$ cat src/rtl/axi_lite_arb_pkg.sv
// Shared types and constants for the two-master AXI-lite arbiter.
package axi_lite_arb_pkg;

    typedef enum logic [2:0] {
        ST_IDLE,
        ST_WR_REQ,
        ST_WR_RESP,
        ST_RD_REQ,
        ST_RD_RESP
    } arb_state_e;

    localparam logic [1:0] RESP_OKAY   = 2'b00;
    localparam logic [1:0] RESP_SLVERR = 2'b10;

endpackage

$ cat src/rtl/rr_arb2.sv
// Two-way round-robin pick: on a tie the master that did not win last time gets the grant.
module rr_arb2 (
    input  logic [1:0] req,
    input  logic       last_grant,
    output logic [1:0] gnt
);

    always_comb begin
        gnt = req;
        if (req == 2'b11) begin
            gnt = last_grant ? 2'b01 : 2'b10;
        end
    end

endmodule

$ cat src/rtl/axi_lite_arbiter.sv
// Two upstream AXI-lite masters share one downstream AXI-lite port; one transaction
// in flight at a time, round-robin between masters, write before read within a master.
module axi_lite_arbiter
    import axi_lite_arb_pkg::*;
#(
    parameter int ADDR_W = 32,
    parameter int DATA_W = 32
) (
    input  logic                         clk,
    input  logic                         rst,
    // upstream AW
    input  logic [1:0][ADDR_W-1:0]       s_awaddr,
    input  logic [1:0]                   s_awvalid,
    output logic [1:0]                   s_awready,
    // upstream W
    input  logic [1:0][DATA_W-1:0]       s_wdata,
    input  logic [1:0][DATA_W/8-1:0]     s_wstrb,
    input  logic [1:0]                   s_wvalid,
    output logic [1:0]                   s_wready,
    // upstream B
    output logic [1:0][1:0]              s_bresp,
    output logic [1:0]                   s_bvalid,
    input  logic [1:0]                   s_bready,
    // upstream AR
    input  logic [1:0][ADDR_W-1:0]       s_araddr,
    input  logic [1:0]                   s_arvalid,
    output logic [1:0]                   s_arready,
    // upstream R
    output logic [1:0][DATA_W-1:0]       s_rdata,
    output logic [1:0][1:0]              s_rresp,
    output logic [1:0]                   s_rvalid,
    input  logic [1:0]                   s_rready,
    // downstream
    output logic [ADDR_W-1:0]            m_awaddr,
    output logic                         m_awvalid,
    input  logic                         m_awready,
    output logic [DATA_W-1:0]            m_wdata,
    output logic [DATA_W/8-1:0]          m_wstrb,
    output logic                         m_wvalid,
    input  logic                         m_wready,
    input  logic [1:0]                   m_bresp,
    input  logic                         m_bvalid,
    output logic                         m_bready,
    output logic [ADDR_W-1:0]            m_araddr,
    output logic                         m_arvalid,
    input  logic                         m_arready,
    input  logic [DATA_W-1:0]            m_rdata,
    input  logic [1:0]                   m_rresp,
    input  logic                         m_rvalid,
    output logic                         m_rready,
    // status
    output logic [1:0]                   gnt,
    output logic                         busy
);

    arb_state_e state_q, state_d;
    logic [1:0] gnt_q, gnt_d;
    logic       last_grant_q, last_grant_d;
    logic       aw_done_q, aw_done_d;
    logic       w_done_q, w_done_d;

    logic [1:0] wr_req, rd_req, req, pick;
    logic       idx;

    assign wr_req = s_awvalid & s_wvalid;
    assign rd_req = s_arvalid;
    assign req    = wr_req | rd_req;
    assign idx    = gnt_q[1];

    rr_arb2 u_rr_arb2 (
        .req        (req),
        .last_grant (last_grant_q),
        .gnt        (pick)
    );

    always_comb begin
        state_d      = state_q;
        gnt_d        = gnt_q;
        last_grant_d = last_grant_q;
        aw_done_d    = aw_done_q;
        w_done_d     = w_done_q;

        // Payloads follow the owner unconditionally; only valid/ready are state-gated.
        m_awaddr  = s_awaddr[idx];
        m_wdata   = s_wdata[idx];
        m_wstrb   = s_wstrb[idx];
        m_araddr  = s_araddr[idx];
        m_awvalid = 1'b0;
        m_wvalid  = 1'b0;
        m_bready  = 1'b0;
        m_arvalid = 1'b0;
        m_rready  = 1'b0;

        s_awready = '0;
        s_wready  = '0;
        s_bvalid  = '0;
        s_bresp   = '0;
        s_arready = '0;
        s_rvalid  = '0;
        s_rresp   = '0;
        s_rdata   = '0;

        unique case (state_q)
            ST_IDLE: begin
                if (|req) begin
                    gnt_d   = pick;
                    state_d = (|(wr_req & pick)) ? ST_WR_REQ : ST_RD_REQ;
                end
            end
            ST_WR_REQ: begin
                m_awvalid      = s_awvalid[idx] & ~aw_done_q;
                m_wvalid       = s_wvalid[idx] & ~w_done_q;
                s_awready[idx] = m_awready & ~aw_done_q;
                s_wready[idx]  = m_wready & ~w_done_q;
                aw_done_d      = aw_done_q | (m_awvalid & m_awready);
                w_done_d       = w_done_q | (m_wvalid & m_wready);
                if (aw_done_d && w_done_d) begin
                    state_d   = ST_WR_RESP;
                    aw_done_d = 1'b0;
                    w_done_d  = 1'b0;
                end
            end
            ST_WR_RESP: begin
                m_bready      = s_bready[idx];
                s_bvalid[idx] = m_bvalid;
                s_bresp[idx]  = m_bresp;
                if (m_bvalid && m_bready) begin
                    state_d      = ST_IDLE;
                    gnt_d        = '0;
                    last_grant_d = idx;
                end
            end
            ST_RD_REQ: begin
                m_arvalid      = s_arvalid[idx];
                s_arready[idx] = m_arready;
                if (m_arvalid && m_arready) begin
                    state_d = ST_RD_RESP;
                end
            end
            ST_RD_RESP: begin
                m_rready      = s_rready[idx];
                s_rvalid[idx] = m_rvalid;
                s_rresp[idx]  = m_rresp;
                s_rdata[idx]  = m_rdata;
                if (m_rvalid && m_rready) begin
                    state_d      = ST_IDLE;
                    gnt_d        = '0;
                    last_grant_d = idx;
                end
            end
            default: begin
                state_d = ST_IDLE;
                gnt_d   = '0;
            end
        endcase
    end

    // last_grant resets to 1 so master 0 wins the first tie.
    always_ff @(posedge clk) begin
        if (rst) begin
            state_q      <= ST_IDLE;
            gnt_q        <= '0;
            last_grant_q <= 1'b1;
            aw_done_q    <= 1'b0;
            w_done_q     <= 1'b0;
        end else begin
            state_q      <= state_d;
            gnt_q        <= gnt_d;
            last_grant_q <= last_grant_d;
            aw_done_q    <= aw_done_d;
            w_done_q     <= w_done_d;
        end
    end

    assign gnt  = gnt_q;
    assign busy = (state_q != ST_IDLE);

endmodule

$ cat config.mk
export PLATFORM = ihp-sg13g2
export DESIGN_NAME = axi_lite_arbiter
export DESIGN_NICKNAME = d
export VERILOG_FILES = /design/src/rtl/axi_lite_arb_pkg.sv /design/src/rtl/rr_arb2.sv /design/src/rtl/axi_lite_arbiter.sv
export SDC_FILE = /design/constraint.sdc
export NUM_CORES = 1
export LEC_CHECK = 0
export ABC_AREA = 0
export BUFFER_PORTS_ARGS = -buffer_cell sg13g2_buf_2
export CAP_MARGIN = 20
export CORE_ASPECT_RATIO = 1.4
export CORE_UTILIZATION = 31
export DETAILED_ROUTE_END_ITERATION = 10
export GPL_ROUTABILITY_DRIVEN = 0
export PLACE_DENSITY = 0.85
export SYNTH_ARGS = -nofsm -noshare
export SYNTH_HDL_FRONTEND = slang
export SYNTH_SLANG_ARGS = --single-unit
$ cat constraint.sdc
create_clock -name clk -period 1.11 [get_ports clk]
set_input_delay 0.0555 -clock clk [delete_from_list [all_inputs] [get_ports clk]]
set_output_delay 0.0555 -clock clk [all_outputs]
set_load 0.01 [all_outputs]
==> results of run 1 <==
[flip-flops by register name (all words and copies together) (netlist names)]
register      count
gnt               2
w_done_q          1
aw_done_q         1
last_grant_q      1
state_q           3
[worst max-delay path, delay by kind of cell (launching register included)]
family	cells	cell delay, ns
buffers and inverters	3	0.27
DFF	1	0.20
and+or+nand+nor	4	0.41
[metrics by stage]
step                      setup slack [ns]  hold slack, ns  utilization (%)
final                              0.00932          0.0500             70.6
after global routing               -0.0616          0.0596             70.6
after CTS                          0.00120          0.0464             67.6
after detailed placement           -0.0142           0.220             66.0
after global placement              0.0235           0.221             66.0
after floorplan                     0.0867           0.174                -
[timing repair]
| action | CTS | global route |
|---|---|---|
| pin swaps | 3 | 36 |
| endpoints found under the setup margin | 157 | 119 |
| resized for setup | 27 | 39 |
| setup buffers | 6 | 5 |
[cell families (layout without fill, tap and decap cells)]
kind of cell	Yosys count	in the layout	synth area share, %
DFF	8	8	9.82
other	1	8	0.182
and+or+nand+nor	129	129	29.4
AOI/OAI and AO/OA	19	19	5.18
buffers and inverters	29	513	7.19
muxes	106	106	48.3
[layout make-up]
cell class	count	area, um^2	area share, %
tie cells	8	58.1	0.650
repair buffers	507	5050	56.6
clock buffers	3	43.5	0.488
inverters	3	18.1	0.203
multi-input cells	254	3360	37.6
flip-flops and latches	8	399	4.47
[routing by layer]
| metal | GRT usage (%) | part of all wire [%] | up-vias |
|---|---|---|---|
| Metal5 | 0 | 0.011 | - |
| Metal4 | 1.36 | 5.0 | 2 |
| Metal3 | 23.3 | 46 | 191 |
| Metal2 | 37.1 | 49 | 1959 |
| Metal1 | - | - | 1994 |
[final timing paths]
kind | startpoint | end | slack (ns)
worst max register to register | gnt[1]$_SDFFE_PP0P_ | state_q[1]$_SDFFE_PP0P_ | 0.04
worst min-delay path | rst | w_done_q$_SDFFE_PP0P_ | 0.05
worst min register to register | gnt[0]$_SDFFE_PP0P_ | gnt[0]$_SDFFE_PP0P_ | 0.31
worst max-delay path | state_q[1]$_SDFFE_PP0P_ | s_rdata[32] | 0.009
[placed cells by master (no fill, tap or decap), types with 2 or more instances in the layout]
master and n:
a21o_1 4, a21oi_1 4, a221oi_1 3, a22oi_1 2
and2_1 85, and2_2 4, and3_1 4, and3_2 2
buf_1 27, buf_16 5, buf_2 450, buf_4 8
buf_8 20, dfrbpq_1 4, dfrbpq_2 4, inv_1 2
mux2_1 105, nand2_1 5, nand2b_1 5, nand3_1 4
nor2_1 6, nor2_2 4, nor3_1 3, o21ai_1 5
tiehi 8
[power by group]
group | internal, uW | total [uW] | switching, uW
combinational | 1420 | 2480 | 1060
clock | 99.0 | 172 | 72.9
sequential | 481 | 524 | 43.3
total | 2000 | 3180 | 1170
==> results.toml, run 1 <==
[clock_tree]
hold_buffers = 0
cts.sinks = 8
clk_latency_ns = 0.17
cts_buffers = 3
cts_max_level = 1
root_buffer = "buf_4"
cts_tree = "built"
path_clk_slew_ns = 0.04
cts_max_path_buffers = 2

[place]
dp_cells = 769
place_area_um2 = 8340
place.detailed.hpwl_um = 24100
portBuffers = 442

[hold_path]
min_path_type = "input port to flip-flop"
hold_depth = 2

[sta]
rsz0062_at_grt = "yes"
fmax_ghz = 0.909
fin_tns_setup_ns = 0
slew_viol_final = 0
finalCritPeriodShare_pct = 99.2
fin_skew_ns = 0.00161
worst_pin_slew_ns = 0.183
fin_crit_ns = 1.10
setup_viol = 0
hold_violations = 0
drv_fanout = 0
worst_slew_margin_rel_pct = 92.7

[synth]
synthCells = 292
synth_warnings = 1
yosysUniqueCellTypes = 27
yosysSeqAreaShare_pct = 9.82
synth_area_um2 = 3990
synthTopCellsByArea = "mux2_1 48%, and2_1 20%, dfrbpq_1 9.8%"
syn-mean-instance-area_um2 = 13.7
yosysTopAreaCell = "mux2_1"
synth_top_cell_area_share_pct = 47.7
synth_top_cells_by_count = "105 x mux2_1, 89 x and2_1, 14 x buf_2"
synth_most_common_cell = "mux2_1"
synthFlopType = "dfrbpq_1"
ys_ff_latch = 8

[grt]
grt.overflow.total = 0
grt_max_degree = 9
grt_usage_pct = 14.9
grt_pass1_vias = 3836
grt_pass1_wl_um = 34800
antenna_found_initial = 0

[flow_run]
max-cap-violations = 0

[worst_setup_path]
crit_chain = "nor2_2 -> and2_2 -> and2_2 -> buf_8 -> buf_8 -> and2_1 -> buf_2"
required_ns = 1.05
critical-path-slowest-cell = "dfrbpq_2"
path_max_fanout = 7
arrival_ns = 1.05
crit_type = "flip-flop to output port"
cp_slowest_stage_delay_ns = 0.20
startpoint_type = "flip-flop"
worstSetupEndpointType = "output port"
reg2reg_depth = 6

[cells_and_area]
layout-drive-gt1-share_pct = 64.5
final_area_um2 = 8930
n_antenna_cell = 0
stdcell_count = 783
final_nets = 1038
n_fill_cell = 610
area_growth_pct = 124

[detailed_routing]
wl_metal2_um = 13200
metal3_wirelength_um = 12200
wl_per_cell_um = 34.2
metal4_length_um = 1340
drt_iter0_markers = 316
vias = 4146
dr.pass1.iters = 5
drc = 0
viasPerCell = 5.30
drtAntennaViolNets = 0
drt_wl_total_um = 26800

[floorplan]
num_rows = 35
die-height_um = 169
coreArea_um2 = 12600
start_util_pct = 31.6
die_x_um = 131
die-area_um2 = 22100
pin_count = 443
well_tap_count = 0

[outcome]
status = "finished clean"

[power]
power.density_nw_per_um2 = 356
leakagePower_uw = 0.331
total_power_uw = 3180
ir_drop_uv = 4510
(Power assumes the default switching activity.)
==> inputs of run 2 (changes only) <==
--- a/config.mk
+++ b/config.mk
@@ -9,10 +9,11 @@
 export BUFFER_PORTS_ARGS = -buffer_cell sg13g2_buf_2
 export CAP_MARGIN = 20
 export CORE_ASPECT_RATIO = 1.4
-export CORE_UTILIZATION = 31
+export CORE_UTILIZATION = 29
 export DETAILED_ROUTE_END_ITERATION = 10
 export GPL_ROUTABILITY_DRIVEN = 0
-export PLACE_DENSITY = 0.85
+export PLACE_DENSITY = 0.81
 export SYNTH_ARGS = -nofsm -noshare
 export SYNTH_HDL_FRONTEND = slang
+export SYNTH_HIERARCHICAL = 1
 export SYNTH_SLANG_ARGS = --single-unit
==> constraint.sdc (replaced) <==
create_clock -name clk -period 1 [get_ports clk]
set_input_delay 0.05 -clock clk [delete_from_list [all_inputs] [get_ports clk]]
set_output_delay 0.05 -clock clk [all_outputs]
set_load 0.01 [all_outputs]
==> run 2 against run 1 <==
  * The run now ends with setup timing unresolved
  * Non-clock buffer count up 14
  * Sequential power down 2%
  * Worst hold slack better by 0.11 ns
  * Register-to-register slack worse by 0.09 ns
  * Final cell count up 3.1%
  * Die area up 11%
  * Cell area up 3.2%
  * Setup slack worse by 0.092 ns
  * First-iteration DRC count down 23%
==> results.toml, run 2 <==
[synth]
synth_comb_area_leader = "multiplexers"
synthCells = 301
synth_area_um2 = 4280
synth_top_cell_area_share_pct = 44.5
ys_ff_latch = 8
synth_warnings = 4
yosysUniqueCellTypes = 31
synth_compound_area_share_pct = 4.37
synth_mux_area_share_pct = 45.5
synth_top_cells_by_count = "105 x mux2_1, 90 x and2_1, 11 x buf_2"
synth_xor_xnor_area_share_pct = 0
yosysTopAreaCell = "mux2_1"
syn-mean-instance-area_um2 = 14.2
synth-simple-area-share_pct = 28.4
synthTopCellsByArea = "mux2_1 45%, and2_1 19%, dfrbpq_1 9.2%"
synthFlopType = "dfrbpq_1"
yosysSeqAreaShare_pct = 9.16
synth_most_common_cell = "mux2_1"

[sta]
rsz0062_at_grt = "yes"
fin_skew_ns = 0.00116
slew_viol_final = 0
worst_pin_slew_ns = 0.208
finalCritPeriodShare_pct = 108
fmax_ghz = 0.923
hold_violations = 0
fin_crit_ns = 1.08
whs_ns = 0.156
worst_slew_margin_rel_pct = 91.7
setup_viol = 132
fin_tns_setup_ns = -4.86
fin_ws_ns = -0.0831
drv_fanout = 0

[cells_and_area]
area_growth_pct = 115
regMostFlops = "state_q"
layout-drive-gt1-share_pct = 63.3
n_fill_cell = 728
final-seq-area_um2 = 399
postLayoutCoreUtil_pct = 64.4
n_antenna_cell = 0
layout_common_cells = "445 x buf_2, 102 x mux2_1, 85 x and2_1, 43 x buf_1, 25 x buf_8"
largest_reg_flops = 3
multiInputGateArea_um2 = 3400
final_nets = 1061
final_common_cell = "buf_2"

[worst_setup_path]
critical-path-slowest-cell = "dfrbpq_2"
worstSetupEndpointType = "output port"
required_ns = 0.95
critPathTopFamily = "simple AND/OR/NAND/NOR gates"
startpoint_type = "flip-flop"
cp_slowest_stage_delay_ns = 0.19
crit_chain = "inv_2 -> and3_2 -> nor2b_2 -> buf_8 -> buf_16 -> and2_1 -> buf_2"
crit_type = "flip-flop to output port"
worst-path-buf-inv = 4
path_max_fanout = 8
arrival_ns = 1.03

[floorplan]
num_rows = 37
die_x_um = 138
die-area_um2 = 24600
well_tap_count = 0
coreArea_um2 = 14300
die-height_um = 179
start_util_pct = 29.9
pin_count = 443

[power]
p_int_uw = 1830
p_comb_share_pct = 69.2
sequentialPowerShare_pct = 18.7
switching_share_pct = 33.8
power.density_nw_per_um2 = 300
ir_drop_uv = 4760
p_clk_share_pct = 12.2
total_power_uw = 2760
leakagePower_uw = 0.420
power_switching_uw = 933

[clock_tree]
cts_buffers = 3
path_clk_slew_ns = 0.02
cts_max_level = 1
cts_tree = "built"
root_buffer = "buf_8"
cts.sinks = 8
cts_max_path_buffers = 2
clk_latency_ns = 0.13

[detailed_routing]
viasPerCell = 5.27
wl_metal2_um = 13100
metal4_length_um = 1960
wl_per_cell_um = 34.4
dr.pass1.iters = 4
vias = 4253
drtAntennaViolNets = 0
drt_iter0_markers = 242
drt_wl_total_um = 27800
drc = 0
metal3_wirelength_um = 12600

[grt]
grt_max_degree = 9
grt.overflow.total = 0
grt_usage_pct = 14.1
grt_pass1_wl_um = 36200
antenna_found_initial = 0
grt_pass1_vias = 4127

[flow_run]
max-cap-violations = 0

[hold_path]
min_path_type = "input port to flip-flop"

[place]
place.detailed.hpwl_um = 24400
post-place-ws_ns = -0.0593
portBuffers = 442

[outcome]
status = "complete, but fails checks"
violations = "setup timing"
==> run 2: cell types whose count changed after synthesis, sizes merged, moves of 2 or more <==
cell | previous run | this run
nor2b | 1 | 6
inv | 3 | 8
a21oi | 5 | 9
a221oi | 3 | 1
and3 | 6 | 3
a21o | 4 | 2
o21ai | 5 | 3
nand2b | 6 | 2
nor3 | 4 | 8
==> run 2: power by group through the flow <==
stage | combinational (uW) | sequential, uW | clock [uW]
after floorplan | 812 | 509 | 0
after global placement | 1620 | 513 | 0
after detailed placement | 1670 | 515 | 0
after CTS | 1780 | 515 | 341
after global routing | 2020 | 518 | 360
final | 1910 | 515 | 336
==> run 2: area by class of cell <==
type,count,area share (%)
Tie cell,8,0.630
Clock buffer,4,0.847
Multi-Input combinational cell,258,37.0
Inverter,8,0.552
Sequential cell,8,4.33
Timing Repair Buffer,521,56.7
==> run 2: worst paths after layout <==
kind                                               from                 endpoint  slack (ns)  cells past startpoint
worst max-delay path            state_q[1]$_SDFFE_PP0P_               s_rdata[6]       -0.08                      7
worst min-delay path                                rst  state_q[1]$_SDFFE_PP0P_        0.16                      3
worst max register to register      gnt[1]$_SDFFE_PP0P_  state_q[0]$_SDFFE_PP0P_       -0.05                      7
worst min register to register    w_done_q$_SDFFE_PP0P_    w_done_q$_SDFFE_PP0P_        0.31                      2
==> run 2: metrics by stage <==
stage / std cells / instance area (um^2)
after floorplan: 308 / 4330
after global placement: 778 / 8390
after detailed placement: 778 / 8390
after CTS: 796 / 8870
after global routing: 807 / 9210
final: 807 / 9210
==> run 2: kinds of logic (layout without fill, tap and decap cells) <==
kind of cell    count (synthesis)  after routing
simple gates                  133            133
mux                           107            107
buf+inv                        34            533
compound gates                 18             18
flops                           8              8
other cells                     1              8
==> run 2: per-layer routing <==
| layer | track usage, % | vias to the layer above | part of all wire, % |
|---|---|---|---|
| Metal5 | 0.287 | - | 0.51 |
| Metal4 | 1.49 | 8 | 7.1 |
| Metal3 | 22.2 | 228 | 45 |
| Metal2 | 34.2 | 1978 | 47 |
| Metal1 | - | 2039 | - |
==> run 2: worst min-delay path: stages <==
cell and delay (ns):
buf_2 0.09, nand2b_1 0.08, a21oi_1 0.03
==> run 2: what timing repair did <==
action	4_1_cts	5_1_grt
setup buffers	14	12
gates resized for setup	50	32
hold buffers	0	0
pin swaps	54	23
setup endpoints to repair	163	138
==> inputs of run 3 (changes only) <==
--- a/config.mk
+++ b/config.mk
@@ -12,8 +12,9 @@
 export CORE_UTILIZATION = 29
 export DETAILED_ROUTE_END_ITERATION = 10
 export GPL_ROUTABILITY_DRIVEN = 0
-export PLACE_DENSITY = 0.81
+export PLACE_DENSITY = 0.8
 export SYNTH_ARGS = -nofsm -noshare
 export SYNTH_HDL_FRONTEND = slang
 export SYNTH_HIERARCHICAL = 1
 export SYNTH_SLANG_ARGS = --single-unit
+export TNS_END_PERCENT = 10
==> constraint.sdc (replaced) <==
create_clock -name clk -period 1 [get_ports clk]
set_input_delay 0.1 -clock clk [delete_from_list [all_inputs] [get_ports clk]]
set_output_delay 0.1 -clock clk [all_outputs]
set_load 0.01 [all_outputs]
==> run 3 against run 2 <==
  * The run still ends with setup timing unresolved
  * Count of clock-buffer cells in the layout stayed put
  * Via count is 3.9% lower
  * Die area unchanged
  * Critical path depth fell by 1
  * Worst hold slack gained 0.017 ns
  * Non-clock buffer count shrank 14
  * Sequential power about the same
  * Wire length fell by 7.7%
  * Core utilization decreased by 1.6 points
==> results.toml, run 3 (synthesis results as in run 2) <==
[hold_path]
holdPathEnd = "state_q[2]$_SDFFE_PP0P_"
hold_depth = 2
hp-start = "rst"
min_path_type = "input port to flip-flop"

[grt]
antenna_found_initial = 0
grt_pass1_wl_um = 34900
grt_max_degree = 9
grt_pass1_vias = 4235
grt.overflow.total = 0
grt_usage_pct = 13.3

[clock_tree]
cts_buffers = 3
cts_tree = "built"
root_buffer = "buf_8"
cts_max_level = 1
cts_max_path_buffers = 2
cts.sinks = 8
clk_latency_ns = 0.12
path_clk_slew_ns = 0.02

[sta]
worst_slew_margin_rel_pct = 92.9
fin_ws_ns = -0.129
slew_viol_final = 0
rsz0062_at_grt = "yes"
finalCritPeriodShare_pct = 113
setup_viol = 83
fin_skew_ns = 0.00127
worst_pin_slew_ns = 0.178
fmax_ghz = 0.885
hold_violations = 0
whs_ns = 0.172
fin_crit_ns = 1.13
drv_fanout = 0

[power]
power.density_nw_per_um2 = 302
ir_drop_uv = 5350
leakagePower_uw = 0.429
total_power_uw = 2710

[floorplan]
die_x_um = 138
well_tap_count = 0
die-area_um2 = 24600
start_util_pct = 29.9
pin_count = 443
coreArea_um2 = 14300
num_rows = 37
die-height_um = 179

[cells_and_area]
layout_common_cells = "456 x buf_2, 105 x mux2_1, 87 x and2_1, 27 x buf_1, 17 x buf_8"
layout-drive-gt1-share_pct = 63.9
stdcell_count = 793
regMostFlops = "state_q"
largest_reg_flops = 3
final_nets = 1047
final_common_cell = "buf_2"
postLayoutCoreUtil_pct = 62.8
final-seq-area_um2 = 399
area_growth_pct = 110
n_antenna_cell = 0
n_fill_cell = 736
multiInputGateArea_um2 = 3390

[detailed_routing]
viasPerCell = 5.15
dr.pass1.iters = 4
drt_iter0_markers = 228
drt_wl_total_um = 25600
drc = 0
wl_per_cell_um = 32.3
vias = 4086
drtAntennaViolNets = 0

[worst_setup_path]
critical-path-slowest-cell = "dfrbpq_2"
r2r_start = "gnt[1]$_SDFFE_PP0P_"
required_ns = 0.90
crit_chain = "and3_1 -> nor2b_2 -> buf_8 -> buf_16 -> and2_1 -> buf_2"
r2r_setup_slack_ns = -0.07
reg2reg_depth = 6
worst-path-buf-inv = 3
worstSetupEndpointType = "output port"
arrival_ns = 1.03
path_max_fanout = 8
crit_type = "flip-flop to output port"
r2r-end = "gnt[1]$_SDFFE_PP0P_"
cp_slowest_stage_delay_ns = 0.21
critPathTopFamily = "simple AND/OR/NAND/NOR gates"
startpoint_type = "flip-flop"

[place]
place.detailed.hpwl_um = 23300
portBuffers = 442
dp_cells = 785

[flow_run]
max-cap-violations = 0

[outcome]
status = "complete, but fails checks"
violations = "setup timing"
## run 3: cell types whose count changed in the layout (fill, tap and decap cells not counted), moves of 2 or more
cell and change:
buf_8 -8, mux2_1 +3, and2_2 -2, and2_1 +2, buf_1 -16, buf_2 +11
mux2_2 -3
## run 3: timing repair
item | CTS | global route
resized for setup | 48 | 24
setup buffers | 3 | 1
hold buffers | 0 | 0
gates cloned | 0 | 0
endpoints found under the setup margin | 182 | 173
pin swaps | 35 | 5
## run 3: area by class of cell
cell class	count	area share (%)
Clock buffer	4	0.869
Inverter	8	0.566
Multi-Input combinational cell	258	37.8
Sequential cell	8	4.45
Tie cell	8	0.647
Timing Repair Buffer	507	55.7
## run 3: per-stage QoR
stage               TNS (ns)  worst slack [ns]  area [um^2]
floorplan                  0           0.00571         4330
global placement      -0.780           -0.0355         8410
detailed placement     -3.43           -0.0951         8420
CTS                    -5.48            -0.128         8770
global route          -11.70            -0.197         8980
finish                 -5.71            -0.129         8980
## run 3: metal layers
metal	share of wire, %	vias to the layer above	wire (um)	GRT usage [%]
Metal5	1.1	-	277	0.517
Metal4	4.5	14	1160	1.42
Metal3	48	148	12400	22.2
Metal2	46	1912	11800	30.3
Metal1	-	2012	-	-
## run 3: worst max-delay path by stage
stage,startpoint,to,cells after the start
after global placement,gnt[1]$_SDFFE_PP0P_,m_araddr[0],4
after CTS,state_q[0]$_SDFFE_PP0P_,s_rdata[7],7
final,state_q[2]$_SDFFE_PP0P_,s_rdata[7],6
after detailed placement,gnt[1]$_SDFFE_PP0P_,m_araddr[20],5
after global routing,state_q[1]$_SDFFE_PP0P_,s_rdata[7],7
after floorplan,gnt[1]$_SDFFE_PP0P_,gnt[1]$_SDFFE_PP0P_,6
## run 3: report_power, final
group / switching, uW / internal (uW) / total (uW)
Sequential: 27.7 / 491 / 518
Combinational: 765 / 1100 / 1860
Clock: 97.7 / 232 / 330
